<file path="config.mk">
export PLATFORM = ihp-sg13g2
export DESIGN_NAME = dbuf_filt
export DESIGN_NICKNAME = d
export VERILOG_FILES = /design/src/rtl/dbuf_filt.sv
export SDC_FILE = /design/constraint.sdc
export NUM_CORES = 1
export LEC_CHECK = 0
export ABC_AREA = 1
export BUFFER_PORTS_ARGS = -buffer_cell sg13g2_buf_2
export CAP_MARGIN = 20
export CORE_AREA = 24 24 87 90
export DETAILED_ROUTE_END_ITERATION = 16
export DIE_AREA = 0 0 111 114
export GPL_ROUTABILITY_DRIVEN = 0
export PLACE_DENSITY = 0.72
export REMOVE_ABC_BUFFERS = 1
export SLEW_MARGIN = 5
export SYNTH_ARGS = -nofsm -noshare
export SYNTH_HDL_FRONTEND = slang
export SYNTH_SLANG_ARGS = --single-unit
</file>
<file path="constraint.sdc">
create_clock -name CELCLK -period 0.8 [get_ports CELCLK]
set_clock_uncertainty 0.05 [all_clocks]
set_input_delay 0.16 -clock CELCLK [delete_from_list [all_inputs] [get_ports CELCLK]]
set_output_delay 0.16 -clock CELCLK [all_outputs]
set_load 0.03 [all_outputs]
</file>
<file path="src/rtl/dbuf_filt.sv">
// Multi-channel input buffer: 2-flop synchronizer plus per-channel deglitch counter.
// Optional change-pulse output is built only when DBUF_FILT_CHG_EN is defined.
module dbuf_filt #(
    parameter int unsigned             WIDTH   = 4,
    parameter int unsigned             FILT    = 3,
    parameter logic [WIDTH-1:0]        RST_VAL = '0
) (
    input  logic             CELCLK,
    input  logic             CELRST,
    input  logic             CELV,
    input  logic             CELG,
    input  logic             SUB,
    input  logic             en,
    input  logic [WIDTH-1:0] i,
    output logic [WIDTH-1:0] o,
    output logic [WIDTH-1:0] chg
);

    localparam int unsigned CW = (FILT < 2) ? 1 : $clog2(FILT + 1);
    localparam logic [CW-1:0] CNT_MAX = (FILT == 0) ? '0 : CW'(FILT - 1);

    // Supply/substrate pins exist for connectivity only.
    logic w_unused_supply;
    assign w_unused_supply = CELV & CELG & SUB;

    logic [WIDTH-1:0] r_s1;
    logic [WIDTH-1:0] r_s2;
    logic [WIDTH-1:0] r_o;
    logic [WIDTH-1:0] w_o_d;
    logic [CW-1:0]    r_cnt   [WIDTH];
    logic [CW-1:0]    w_cnt_d [WIDTH];

    always_comb begin
        w_o_d = r_o;
        for (int n = 0; n < WIDTH; n++) begin
            w_cnt_d[n] = r_cnt[n];
            if (!en || (r_s2[n] == r_o[n])) begin
                w_cnt_d[n] = '0;
            end else if ((FILT == 0) || (r_cnt[n] == CNT_MAX)) begin
                w_o_d[n]   = r_s2[n];
                w_cnt_d[n] = '0;
            end else begin
                w_cnt_d[n] = r_cnt[n] + CW'(1);
            end
        end
    end

    always_ff @(posedge CELCLK) begin
        if (CELRST) begin
            r_s1 <= RST_VAL;
            r_s2 <= RST_VAL;
            r_o  <= RST_VAL;
            for (int n = 0; n < WIDTH; n++) begin
                r_cnt[n] <= '0;
            end
        end else begin
            r_s1 <= i;
            r_s2 <= r_s1;
            r_o  <= w_o_d;
            for (int n = 0; n < WIDTH; n++) begin
                r_cnt[n] <= w_cnt_d[n];
            end
        end
    end

    assign o = r_o;

`ifdef DBUF_FILT_CHG_EN
    // Delayed copy of o; the XOR is high for the single cycle after o moves.
    logic [WIDTH-1:0] r_o_prev;

    always_ff @(posedge CELCLK) begin
        if (CELRST) begin
            r_o_prev <= RST_VAL;
        end else begin
            r_o_prev <= r_o;
        end
    end

    assign chg = r_o ^ r_o_prev;
`else
    assign chg = '0;
`endif

endmodule

</file>
<file path="ihp-sg13g2_excerpts/config.mk">
# Excerpt of ihp-sg13g2/config.mk
# A value set with ?= is a default, which the design's own settings replace.
export DONT_USE_CELLS += \
sg13g2_lgcp_1 \
sg13g2_sighold \
sg13g2_slgcp_1 \
sg13g2_dfrbp_2
export CORE_MARGIN ?= 17.5
export PLACE_DENSITY ?= 0.65
export MIN_ROUTING_LAYER    ?= Metal2
export MAX_ROUTING_LAYER    ?= Metal5
</file>
<file path="ihp-sg13g2_excerpts/tech.lef">
# Excerpt of ihp-sg13g2/lef/sg13g2_tech.lef
LAYER Metal2
  TYPE ROUTING ;
  DIRECTION VERTICAL ;
  PITCH 0.48 ;
  WIDTH 0.20 ;
END Metal2
LAYER Metal3
  TYPE ROUTING ;
  DIRECTION HORIZONTAL ;
  PITCH 0.42 ;
  WIDTH 0.20 ;
END Metal3
LAYER Metal4
  TYPE ROUTING ;
  DIRECTION VERTICAL ;
  PITCH 0.48 ;
  WIDTH 0.20 ;
END Metal4
LAYER Metal5
  TYPE ROUTING ;
  DIRECTION HORIZONTAL ;
  PITCH 0.42 ;
  WIDTH 0.20 ;
END Metal5
# Excerpt of ihp-sg13g2/lef/sg13g2_stdcell.lef
SITE CoreSite
  CLASS CORE ;
  SIZE 0.48 BY 3.78 ;
END CoreSite
</file>
<file path="ihp-sg13g2_excerpts/setRC.tcl">
# Excerpt of ihp-sg13g2/setRC.tcl
# kohm/um and pF/um, for estimates until the routed wires are extracted.
set_layer_rc -layer Metal2 -resistance 2.53519E-03 -capacitance 1.69121E-04
set_layer_rc -layer Metal3 -resistance 1.54329E-03 -capacitance 1.82832E-04
set_layer_rc -layer Metal4 -resistance 6.31424E-04 -capacitance 1.66454E-04
set_layer_rc -layer Metal5 -resistance 6.84051E-04 -capacitance 8.57431E-05
set_wire_rc -signal -resistance 2.07259E-03 -capacitance 1.73072E-04
set_wire_rc -clock -resistance 2.48603E-03 -capacitance 1.44812E-04
</file>
<file path="ihp-sg13g2_excerpts/cells.lib">
/* Excerpt of the cell library that the flow read, with its values unchanged. It holds, for a
   selection of cell families, the type with the most total area after synthesis (run 1). Some cells
   of the worst setup path after layout (run 1) are included. Some of that path's arcs have their
   delay table, in full. Everything else is left out. */
/* ihp-sg13g2/lib/sg13g2_stdcell_typ_1p20V_25C.lib */
library (sg13g2_stdcell_typ_1p20V_25C) {
  delay_model : table_lookup;
  capacitive_load_unit (1,pf);
  leakage_power_unit : "1pW";
  time_unit : "1ns";
  voltage_unit : "1V";
  nom_temperature : 25;
  nom_voltage : 1.2;
  operating_conditions (sg13g2_stdcell_typ_1p20V_25C) {
    process : 1;
    temperature : 25;
    voltage : 1.2;
  }
  lu_table_template (TIMING_DELAY_7x7ds1) {
    variable_1 : input_net_transition;
    variable_2 : total_output_net_capacitance;
  }
  cell (sg13g2_buf_2) {
    area : 9.072;
    pin (X) {
      direction : "output";
      function : "A";
      timing () {
        related_pin : "A";
        timing_sense : positive_unate;
        timing_type : combinational;
        cell_rise (TIMING_DELAY_7x7ds1) {
          index_1 ("0.0186, 0.0966, 0.174, 0.3294, 0.6408, 1.263, 2.5074");
          index_2 ("0.001, 0.0468, 0.078, 0.1296, 0.216, 0.36, 0.6");
          values ( \
            "0.0560683, 0.126202, 0.169967, 0.241918, 0.362315, 0.562233, 0.895548", \
            "0.0935084, 0.164723, 0.20844, 0.280341, 0.400506, 0.601202, 0.934418", \
            "0.117733, 0.190429, 0.234213, 0.306203, 0.42641, 0.626761, 0.960431", \
            "0.152792, 0.229717, 0.272788, 0.344359, 0.46425, 0.664215, 0.997503", \
            "0.200937, 0.287749, 0.330368, 0.401223, 0.520785, 0.719891, 1.05289", \
            "0.26609, 0.368462, 0.411913, 0.48229, 0.601108, 0.800279, 1.13212", \
            "0.354724, 0.48041, 0.528316, 0.600564, 0.719995, 0.917843, 1.24889" \
          );
        }
      }
    }
    pin (A) {
      direction : "input";
      capacitance : 0.00261926;
      rise_capacitance : 0.002663;
      fall_capacitance : 0.00257552;
    }
  }
  cell (sg13g2_dfrbpq_1) {
    area : 48.9888;
    cell_leakage_power : 510.516;
    pin (Q) {
      direction : "output";
      function : "IQ";
      timing () {
        related_pin : "CLK";
        timing_sense : non_unate;
        timing_type : rising_edge;
        cell_rise (TIMING_DELAY_7x7ds1) {
          index_1 ("0.0186, 0.0966, 0.174, 0.3294, 0.6408, 1.263, 2.5074");
          index_2 ("0.001, 0.0234, 0.039, 0.0648, 0.108, 0.18, 0.3");
          values ( \
            "0.156312, 0.221556, 0.264872, 0.336742, 0.456284, 0.655461, 0.98727", \
            "0.193883, 0.259702, 0.303134, 0.374646, 0.494267, 0.693571, 1.02603", \
            "0.219552, 0.28525, 0.328671, 0.400172, 0.519756, 0.718981, 1.05283", \
            "0.258003, 0.323679, 0.367198, 0.438686, 0.558207, 0.75734, 1.0894", \
            "0.313349, 0.378983, 0.422406, 0.494019, 0.613563, 0.812697, 1.14462", \
            "0.389671, 0.455303, 0.498808, 0.570266, 0.689911, 0.889149, 1.22102", \
            "0.492522, 0.55849, 0.601935, 0.673454, 0.793027, 0.992345, 1.32417" \
          );
        }
      }
    }
    pin (CLK) {
      direction : "input";
      capacitance : 0.00276968;
      rise_capacitance : 0.00296935;
      fall_capacitance : 0.00253673;
    }
    pin (D) {
      direction : "input";
      capacitance : 0.00141962;
      rise_capacitance : 0.00140953;
      fall_capacitance : 0.00142972;
    }
    pin (RESET_B) {
      direction : "input";
      capacitance : 0.00508666;
      rise_capacitance : 0.00509659;
      fall_capacitance : 0.00507838;
    }
    ff (IQ,IQN) {
      clear : "RESET_B'";
      clocked_on : "CLK";
      next_state : "D";
    }
  }
  cell (sg13g2_nand2_1) {
    area : 7.2576;
    cell_leakage_power : 81.2456;
    pin (Y) {
      direction : "output";
      function : "!(A*B)";
    }
    pin (A) {
      direction : "input";
      capacitance : 0.00288593;
      rise_capacitance : 0.00292764;
      fall_capacitance : 0.00284422;
    }
    pin (B) {
      direction : "input";
      capacitance : 0.00297812;
      rise_capacitance : 0.00309603;
      fall_capacitance : 0.0028602;
    }
  }
  cell (sg13g2_nor2b_1) {
    area : 9.072;
    cell_leakage_power : 130.258;
    pin (Y) {
      direction : "output";
      function : "!(A+!B_N)";
    }
    pin (A) {
      direction : "input";
      capacitance : 0.00292348;
      rise_capacitance : 0.00299738;
      fall_capacitance : 0.00284958;
    }
    pin (B_N) {
      direction : "input";
      capacitance : 0.00226593;
      rise_capacitance : 0.00229613;
      fall_capacitance : 0.00223574;
    }
  }
}
</file>
# Yosys cells after proc, flatten, opt, wreduce, memory -nomap -nowiden
# Memories as Yosys holds them, arrays and structs flattened.
# Index checks and enable logic that the tools add are counted.
# totals
out_inout_bits	8
input_bits	10
mem_count	1
reg_bits	12
word_cells	51
ram_bits	8
# memory_table
name	depth	word_bits	rd	rd_ports_with_merged_regs	write_ports	line	rtl
r_cnt	4	2	4	0	4	30	logic [CW-1:0] r_cnt [WIDTH];
# op_classes
n_reduce_logical	9
bitwise	8
n_addsub	4
mux	15
n_eq_ne	8
# op_table
op	count
two-way mux 2 bit	12
adder 2 x 1 -> 2 bit, second input constant	4
equality test 2 bit, second input constant	4
AND reduction 2 bit	4
equality test 1 bit	4
logical OR 1 bit	4
NOT 1 bit	4
OR 1 bit	4
two-way mux 1 bit	3
logical NOT 1 bit	1

# Longest topological paths before layout
# Gate-level depths: netlist (run 1).
# An unclocked memory read counts as a cell.
# logic_depth
word_depth	5
depth_mapped	5

# Least setup slack after synthesis (run 1)
# OpenSTA, ideal clock, no wires.
# synth_path
path_type	register to register
start	register r_o[0], in the netlist o[0]
end	memory r_cnt[0][0] in the netlist's numbering
setup_slack_ns	0.147
period_less_slack_ns	0.653
setup_ns	0.123
t_arrival_ns	0.480
stages_incl_launch_ff	4
path_cell_list	dfrbpq_1 -> inv_1 -> o21ai_1 -> nor3_1
# synth_rtl
element	line	rtl
from (decl)	28	logic [WIDTH-1:0] r_o;
from (signal assigned)	59	r_o <= w_o_d;
to (decl)	30	

# Worst setup path in the final report (run 1)
# layout_path
start	register r_o[1], in the netlist o[1]
end	output o[1]
# layout_rtl
element	line	rtl
to (decl)	15	output logic [WIDTH-1:0] o,
# No word-level cell between the ends.

# Use of the excerpt's cells after synthesis (run 1)
# synth_cell_usage
cell	count	total_area_um2
dfrbpq_1	20	979.8
nand2_1	18	130.6
nor2b_1	12	108.9
other types (12)	48	386.5
all cells	98	1605.7

# Worst setup path after layout (run 1), arc by arc
# Loads are pin plus wire capacitance. Wire resistance can move a delay away from a plain table lookup.
# layout_launch
path_type	register to output
launch_clk_at_ns	0.1836
# layout_path_arcs
cell	arc	edge_in_out	input_wire_delay_ns	input_slew_ns	load_cap_pF	cell_delay_ns	t_out_ns
dfrbpq_1	CLK to Q	rise to rise	0.0000	0.0527	0.0120	0.2050	0.3885
buf_2	A to X	rise to rise	0.0001	0.0578	0.0329	0.1238	0.5124
# layout_capture
t_arrival_ns	0.5129
t_required_ns	0.5900
setup_slack_ns	0.0771

==> results of run 1 <==
==> layout make-up <==
type	instances	area, um^2
tie	24	174
sequential	20	983
timing repair buffer	12	116
multi-input combinational	56	477
fill	223	1930
clock buffer	5	45.4
inverter	15	81.6
==> worst max path at each step <==
stage                             end  slack (ps)  depth (start not counted)
final                            o[1]          80                          1
after global routing             o[1]          20                          1
after CTS                        o[2]          40                          1
after detailed placement  r_cnt[2][0]          30                          4
after global placement    r_cnt[2][0]          40                          4
after floorplan           r_cnt[0][0]         150                          3
==> cells in the final DEF, fill, tap and decap left out <==
| master | count |
|---|---|
| buf_4 | 2 |
| nor2b_1 | 12 |
| nand2_1 | 18 |
| buf_2 | 13 |
| nor2b_2 | 1 |
| o21ai_1 | 6 |
| xnor2_1 | 1 |
| nand3_1 | 4 |
| nor2_1 | 4 |
| nor3_1 | 8 |
| inv_1 | 15 |
| dfrbpq_1 | 18 |
| nand2b_1 | 2 |
| buf_1 | 2 |
| dfrbpq_2 | 2 |
| tiehi | 20 |
| tielo | 4 |
==> cell families (layout without fill, tap and decap cells) <==
kind of cell,after synthesis,count (layout),share of synthesized area
AOI/OAI and AO/OA,6,6,0.0339
xor gates and xnor gates,1,1,0.00904
buffers and inverters,20,32,0.0836
DFF,20,20,0.610
other,2,24,0.00904
and+or+nand+nor,49,49,0.254
==> flip-flops by register name (all words and copies together) (netlist names) <==
name   count
o          4
r_cnt      8
r_s1       4
r_s2       4
==> where the power goes <==
part,switching (uW),internal (uW),total [uW]
sequential,5.83,1370,1370
combinational,46.8,25.6,72.5
clock,195,124,319
total,247,1520,1760
==> metrics by stage <==
step	cells	setup WS, ps	hold slack, ps	power [uW]	cell area [um^2]
6_report	132	77.1	60.1	1760	1880
5_1_grt	132	16.4	30.1	1840	1880
4_1_cts	132	42.4	51.4	1780	1860
3_5_place_dp	127	27.2	198	1460	1820
3_3_place_gp	127	38.5	198	1460	1820
2_1_floorplan	115	147	163	1440	1710
==> routing by layer <==
metal   routed length (um)  GRT usage
Metal2                1190     0.0663
Metal3                 915     0.0432
Metal4                   0          0
Metal5                   0          0
==> what timing repair did <==
| item | CTS | global route |
|---|---|---|
| hold buffers | 0 | 0 |
| resized for setup | 0 | 4 |
| endpoints found under the setup margin | 0 | 2 |
| setup buffers | 0 | 0 |
==> impl_metrics.toml, run 1 <==
[timing]
clock.fmax_ghz = 1.38
finalCritPeriodShare = 0.904
final_hold_viol_count = 0
drv_slew = 0
period_minus_slack_ps = 723
drv_fanout = 0
worst_pin_slew_ps = 136
setup_tns_ps = 0
rsz0062_at_grt = "no"
finalSetupViolations = 0
maxSlewHeadroom = 0.946

[global_routing]
grt_pass1_wl_mm = 3.40
grt_max_degree = 9
grt-ovfl-total = 0
antenna_found_initial = 0
grt.total_usage = 0.0266
grt_pass1_vias = 593

[placed_design]
numPortBuffers = 10
place_hpwl_mm = 1.72

[synth]
netlist_top_cells_area = "dfrbpq_1, nand2_1, nor2b_1, inv_1, nor3_1"
synth_most_common_cell = "dfrbpq_1"
synthesis.area_um2 = 1610
avgSynthCellArea_um2 = 16.4
yosys.area.top_type_share = 0.610
yosysTopAreaCell = "dfrbpq_1"
synth_seq_cells = 20
syn_inst = 98
synthFlopType = "dfrbpq_1"
ys_types = 15
yosysSeqAreaShare = 0.610
synth.top_cells.by_count = "dfrbpq_1, nand2_1, inv_1"
ys_warn_count = 1

[clock_tree]
cts_buffers = 5
clockBufferDepth = 2
cts_max_level = 2
cts_root_buf = "buf_2"
clk_latency_ps = 190
path_clk_slew_ps = 60
clock-sinks = 20
cts_tree = "done"

[outcome]
outcome = "completed"

[min_path]
whs_path_depth = 2
min_to = "r_s1[1]"
min_from = "i[1]"
min_path_type = "input pin to flip-flop"

[critical_path]
critical_path_class = "flip-flop to output port"
worst_path_max_delay_cell = "dfrbpq_1"
reg2reg_from = "r_cnt[3][1]"
worstPathArrival_ps = 510
path_max_fanout = 3
critPathLaunch = "o[1]"
r2r_cells = 5
worstSetupEndpointType = "output port"
crit_path_start_kind = "flip-flop"
cp.required_ps = 590
path_cells = "buf_2"
rrSetupSlack_ps = 120
crit_path_max_incr_delay_ps = 200
cp_num_buf_inv = 1
cpLargestDelayFamily = "flip-flops"
reg2reg_to = "o[3]"

[finish]
fin_util = 0.494
area_growth_pct = 16.9
diodes = 0
final_layout_size_suffix_gt1_frac = 0.136
nets = 144

[drt]
drtIter0Drc = 43
via_per_inst = 4.33
drt_pass1_iterations = 4
avgRoutedWirePerCell_um = 16.0
wirelength_mm = 2.11
routed-via-count = 572
ant_nets = 0
drc = 0

[floorplan]
die_h_um = 114
fp.dieW_um = 111
initial_core_util = 0.422
rows = 16
core_area_um2 = 3800
io_pins = 18
tap_cells = 0
dieArea_um2 = 12700

[pwr]
ir_worst_vdd_v = 0.00546
p_leak_uw = 0.126
powerDensity_nw_per_um2 = 940

[job]
cap_violations = 0
(Power assumes the default switching activity.)
==> run 2, diff against run 1 <==
--- a/config.mk
+++ b/config.mk
@@ -5,14 +5,13 @@
 export SDC_FILE = /design/constraint.sdc
 export NUM_CORES = 1
 export LEC_CHECK = 0
-export ABC_AREA = 1
 export BUFFER_PORTS_ARGS = -buffer_cell sg13g2_buf_2
 export CAP_MARGIN = 20
-export CORE_AREA = 24 24 87 90
+export CORE_AREA = 18 18 81 84
 export DETAILED_ROUTE_END_ITERATION = 16
-export DIE_AREA = 0 0 111 114
+export DIE_AREA = 0 0 99 102
 export GPL_ROUTABILITY_DRIVEN = 0
-export PLACE_DENSITY = 0.72
+export PLACE_DENSITY = 0.69
 export REMOVE_ABC_BUFFERS = 1
 export SLEW_MARGIN = 5
 export SYNTH_ARGS = -nofsm -noshare
==> run 2 against run 1 <==
Effect of this change: die area down 20%; final cell count is 22% lower; highest routed layer is now Metal4; synthesized cell count down 30%; largest power group unchanged; non-clock buffer count is 1 higher; critical endpoint unchanged.
==> impl_metrics.toml, run 2 <==
[floorplan]
core_area_um2 = 4010
rows = 17
die_h_um = 102
initial_core_util = 0.376
io_pins = 18
fp.dieW_um = 99
dieArea_um2 = 10100
tap_cells = 0

[clock_tree]
post_cts_resized = 0
clk_latency_ps = 190
path_clk_slew_ps = 60
clockBufferDepth = 2
clock-sinks = 20
cts_root_buf = "buf_2"
cts_max_level = 2
cts_post_setup_buffers_inserted = 0
hold_buffers = 0
cts_buffers = 5
cts_tree = "done"

[critical_path]
worst_path_max_delay_cell = "dfrbpq_1"
path_max_fanout = 3
cp.required_ps = 590
crit_path_max_incr_delay_ps = 220
worstSetupEndpointType = "output port"
cpLargestDelayFamily = "flip-flops"
cp_num_buf_inv = 1
critical_path_class = "flip-flop to output port"
crit_path_start_kind = "flip-flop"
path_cells = "buf_2"
worstPathArrival_ps = 530

[finish]
area_growth_pct = 17.2
final_layout_size_suffix_gt1_frac = 0.175
diodes = 0
nets = 115
largest_reg_flops = 8
final_cell_mix = "dfrbpq_1, tiehi, buf_2, nor2b_1, nor4_1"
regMostFlops = "r_cnt"
design_area_um2 = 1770

[global_routing]
grt.busiest_layer = "Metal2"
grt_pass1_vias = 502
grtUsagemetal2 = 0.0903
grt_max_degree = 9
grt_pass1_wl_mm = 3.17
grt.total_usage = 0.0318
grt-ovfl-total = 0
use_metal4 = 0
grtUsagemetal3 = 0.0420
antenna_found_initial = 0

[synth]
synthFlopType = "dfrbpq_1"
ys_warn_count = 1
syn_inst = 69
ys_types = 13
synth.top_cells.by_count = "dfrbpq_1, nor2b_1, nor4_1"
avgSynthCellArea_um2 = 21.8
synth_most_common_cell = "dfrbpq_1"
yosysTopAreaCell = "dfrbpq_1"
netlist_top_cells_area = "dfrbpq_1, nor2b_1, nor4_1, mux2_1, xnor2_1"
yosys.area.top_type_share = 0.651
yosysSeqAreaShare = 0.651
synth_seq_cells = 20
synthesis.area_um2 = 1510

[timing]
worst_pin_slew_ps = 133
drv_slew = 0
final_hold_viol_count = 0
drv_fanout = 0
setup_tns_ps = 0
clock.fmax_ghz = 1.35
period_minus_slack_ps = 742
maxSlewHeadroom = 0.947
finalCritPeriodShare = 0.928
rsz0062_at_grt = "no"
finalSetupViolations = 0

[drt]
wirelength_mm = 1.98
ant_nets = 0
via_per_inst = 4.69
drtIter0Drc = 27
drc = 0
routed-via-count = 483
avgRoutedWirePerCell_um = 19.2
drt_pass1_iterations = 4

[pwr]
power.switching_uw = 241
internal-power_uw = 1520
p_leak_uw = 0.146
ir_worst_vdd_v = 0.00342
pwr-share-clk = 0.181
p_seq_frac = 0.780
p_comb_frac = 0.040
switching_share = 0.137
powerDensity_nw_per_um2 = 997

[placed_design]
numPortBuffers = 10
placedInstanceArea_um2 = 1720
place_hpwl_mm = 1.59

[outcome]
outcome = "completed"

[min_path]
min_path_type = "input pin to flip-flop"

[job]
cap_violations = 0
==> run 2: power groups by stage <==
stage          registers [uW]  logic [uW]  clock network [uW]
2_1_floorplan            1390        43.1                   0
3_3_place_gp             1390        66.8                   0
3_5_place_dp             1390        69.2                   0
4_1_cts                  1370        69.3                 332
5_1_grt                  1370        79.4                 374
6_report                 1370        70.1                 318
==> run 2: cell type report <==
class / instances / area (um^2)
Multi-Input combinational cell: 37 / 428
Inverter: 4 / 21.8
Sequential cell: 20 / 980
Tie cell: 24 / 174
Fill cell: 246 / 2240
Timing Repair Buffer: 13 / 116
Clock buffer: 5 / 45.4
==> run 2: metrics by stage <==
stage          worst slack [ps]  power (uW)  std cells   util  hold slack (ps)
6_report                   57.8        1760        103  0.440             67.4
5_1_grt                   0.358        1820        103  0.440             40.3
4_1_cts                    41.9        1770        103  0.440             58.4
3_5_place_dp               28.1        1460         98  0.429              202
3_3_place_gp               46.1        1460         98  0.429              198
2_1_floorplan               122        1430         85      -              163
==> run 2: path summary, 6_finish.rpt <==
kind | startpoint | to | slack [ps] | cells past startpoint
hold / removal | i[0] | r_s1[0] | 70 | 2
hold reg to reg | r_s1[0] | r_s2[0] | 220 | 1
setup / recovery | o[1] | o[1] | 60 | 1
setup reg to reg | o[2] | r_cnt[2][0] | 140 | 2
==> run 2: cells by family after synthesis <==
kind of cell / share of synthesized area
simple gates: 0.198
flops: 0.651
buf+inv: 0.0554
xor+xnor: 0.0386
mux: 0.0482
other cells: 0.00964
==> run 2: routing by layer <==
metal,up-vias,wire [um]
Metal1,285,-
Metal2,194,1240
Metal3,4,711
Metal4,0,26
Metal5,-,0
==> run 3, diff against run 2 <==
--- a/config.mk
+++ b/config.mk
@@ -5,13 +5,14 @@
 export SDC_FILE = /design/constraint.sdc
 export NUM_CORES = 1
 export LEC_CHECK = 0
+export ABC_AREA = 1
 export BUFFER_PORTS_ARGS = -buffer_cell sg13g2_buf_2
 export CAP_MARGIN = 20
 export CORE_AREA = 18 18 81 84
 export DETAILED_ROUTE_END_ITERATION = 16
 export DIE_AREA = 0 0 99 102
 export GPL_ROUTABILITY_DRIVEN = 0
-export PLACE_DENSITY = 0.69
+export PLACE_DENSITY = 0.72
 export REMOVE_ABC_BUFFERS = 1
 export SLEW_MARGIN = 5
 export SYNTH_ARGS = -nofsm -noshare
==> run 3 against run 2 <==
Effect of this change: register-to-register slack got worse by 40 ps; worst setup slack better by 8.9 ps; die area did not move; via count rose by 25%; clock power rose by 3%; hold slack worse by 3.5 ps; critical path type unchanged; critical endpoint unchanged.
==> impl_metrics.toml, run 3 (synthesized netlist as in run 1, its figures left out) <==
[global_routing]
grt_pass1_wl_mm = 3.51
antenna_found_initial = 0
grt-ovfl-total = 0
grt_pass1_vias = 609
grt.total_usage = 0.0326
grt_max_degree = 9

[timing]
finalSetupViolations = 0
finalCritPeriodShare = 0.917
drv_slew = 0
rsz0062_at_grt = "no"
period_minus_slack_ps = 733
maxSlewHeadroom = 0.942
drv_fanout = 0
worst_pin_slew_ps = 147
final_hold_viol_count = 0
setup_tns_ps = 0
clock.fmax_ghz = 1.36

[floorplan]
tap_cells = 0
initial_core_util = 0.400
io_pins = 18
fp.dieW_um = 99
rows = 17
die_h_um = 102
dieArea_um2 = 10100
core_area_um2 = 4010

[finish]
regMostFlops = "r_cnt"
diodes = 0
final_layout_size_suffix_gt1_frac = 0.129
nets = 144
fin_util = 0.465
final_cell_mix = "dfrbpq_1, tiehi, nand2_1, buf_2, inv_1"
largest_reg_flops = 8
area_growth_pct = 16.2

[drt]
via_per_inst = 4.56
drt_pass1_iterations = 4
avgRoutedWirePerCell_um = 15.8
wirelength_mm = 2.08
ant_nets = 0
routed-via-count = 602
drtIter0Drc = 18
drc = 0

[min_path]
min_path_type = "input pin to flip-flop"

[clock_tree]
cts_buffers = 5
hold_buffers = 0
cts_root_buf = "buf_2"
cts_tree = "done"
clock-sinks = 20
cts_max_level = 2
clockBufferDepth = 2
cts_post_setup_buffers_inserted = 0
path_clk_slew_ps = 60
clk_latency_ps = 190
post_cts_resized = 0

[critical_path]
worstSetupEndpointType = "output port"
crit_path_start_kind = "flip-flop"
crit_path_max_incr_delay_ps = 210
cp_num_buf_inv = 1
worst_path_max_delay_cell = "dfrbpq_1"
worstPathArrival_ps = 520
path_cells = "buf_2"
path_max_fanout = 3
cpLargestDelayFamily = "flip-flops"
cp.required_ps = 590
critical_path_class = "flip-flop to output port"

[pwr]
powerDensity_nw_per_um2 = 950
power.switching_uw = 255
internal-power_uw = 1520
p_leak_uw = 0.138
p_seq_frac = 0.774
p_comb_frac = 0.041
ir_worst_vdd_v = 0.00718
switching_share = 0.144
pwr-share-clk = 0.185

[placed_design]
place_hpwl_mm = 1.64
numPortBuffers = 10

[outcome]
outcome = "completed"

[job]
cap_violations = 0
run 3: changes by cell type in the layout (fill, tap and decap cells not counted), moves of 3 or more:
cell and change:
nor2b_1 -4, xnor2_1 -3, nand3b_1 -4, mux2_1 -4, inv_1 +11, nand2_1 +18
nand3_1 +4, nor4_1 -8, o21ai_1 +6, nor3_1 +8, nor2_1 +4
run 3: path summary, 6_finish.rpt:
path | startpoint | end | slack [ps] | cells after the start
hold reg to reg | r_s1[1] | r_s2[1] | 210 | 1
setup reg to reg | r_cnt[0][1] | o[0] | 100 | 5
hold / removal | i[0] | r_s1[0] | 60 | 2
setup / recovery | o[1] | o[1] | 70 | 1
run 3: area by class of cell:
| type | instances | area [um^2] |
|---|---|---|
| fillers | 251 | 2140 |
| inverters | 15 | 81.6 |
| tie cells | 24 | 174 |
| flip-flops and latches | 20 | 980 |
| multi-input cells | 56 | 477 |
| repair buffers | 12 | 107 |
| clock buffers | 5 | 45.4 |
run 3: per-layer routing:
layer | up-vias | GRT usage | share of wire | wire length [um]
Metal3 | 8 | 0.0476 | 0.39 | 816
Metal1 | 354 | - | - | -
Metal4 | 0 | 0 | 0.0058 | 12
Metal5 | - | 0 | 0 | 0
Metal2 | 240 | 0.0870 | 0.60 | 1250
run 3: per-stage QoR:
| step | area (um^2) | std cells | setup slack, ps | hold slack (ps) | total power [uW] |
|---|---|---|---|---|---|
| after CTS | 1870 | 132 | 53.0 | 56.4 | 1790 |
| after detailed placement | 1820 | 127 | 40.0 | 201 | 1470 |
| final | 1870 | 132 | 66.8 | 63.9 | 1770 |
| after floorplan | 1710 | 115 | 147 | 163 | 1440 |
| after global routing | 1870 | 132 | 5.35 | 40.5 | 1830 |
| after global placement | 1820 | 127 | 66.2 | 199 | 1460 |
run 3: power groups by stage:
| stage | Clock (uW) | Combinational (uW) | Sequential (uW) |
|---|---|---|---|
| after floorplan | 0 | 47.5 | 1390 |
| after global placement | 0 | 68.8 | 1390 |
| after detailed placement | 0 | 71.3 | 1390 |
| after CTS | 344 | 71.6 | 1370 |
| after global routing | 382 | 82.7 | 1370 |
| final | 327 | 72.9 | 1370 |
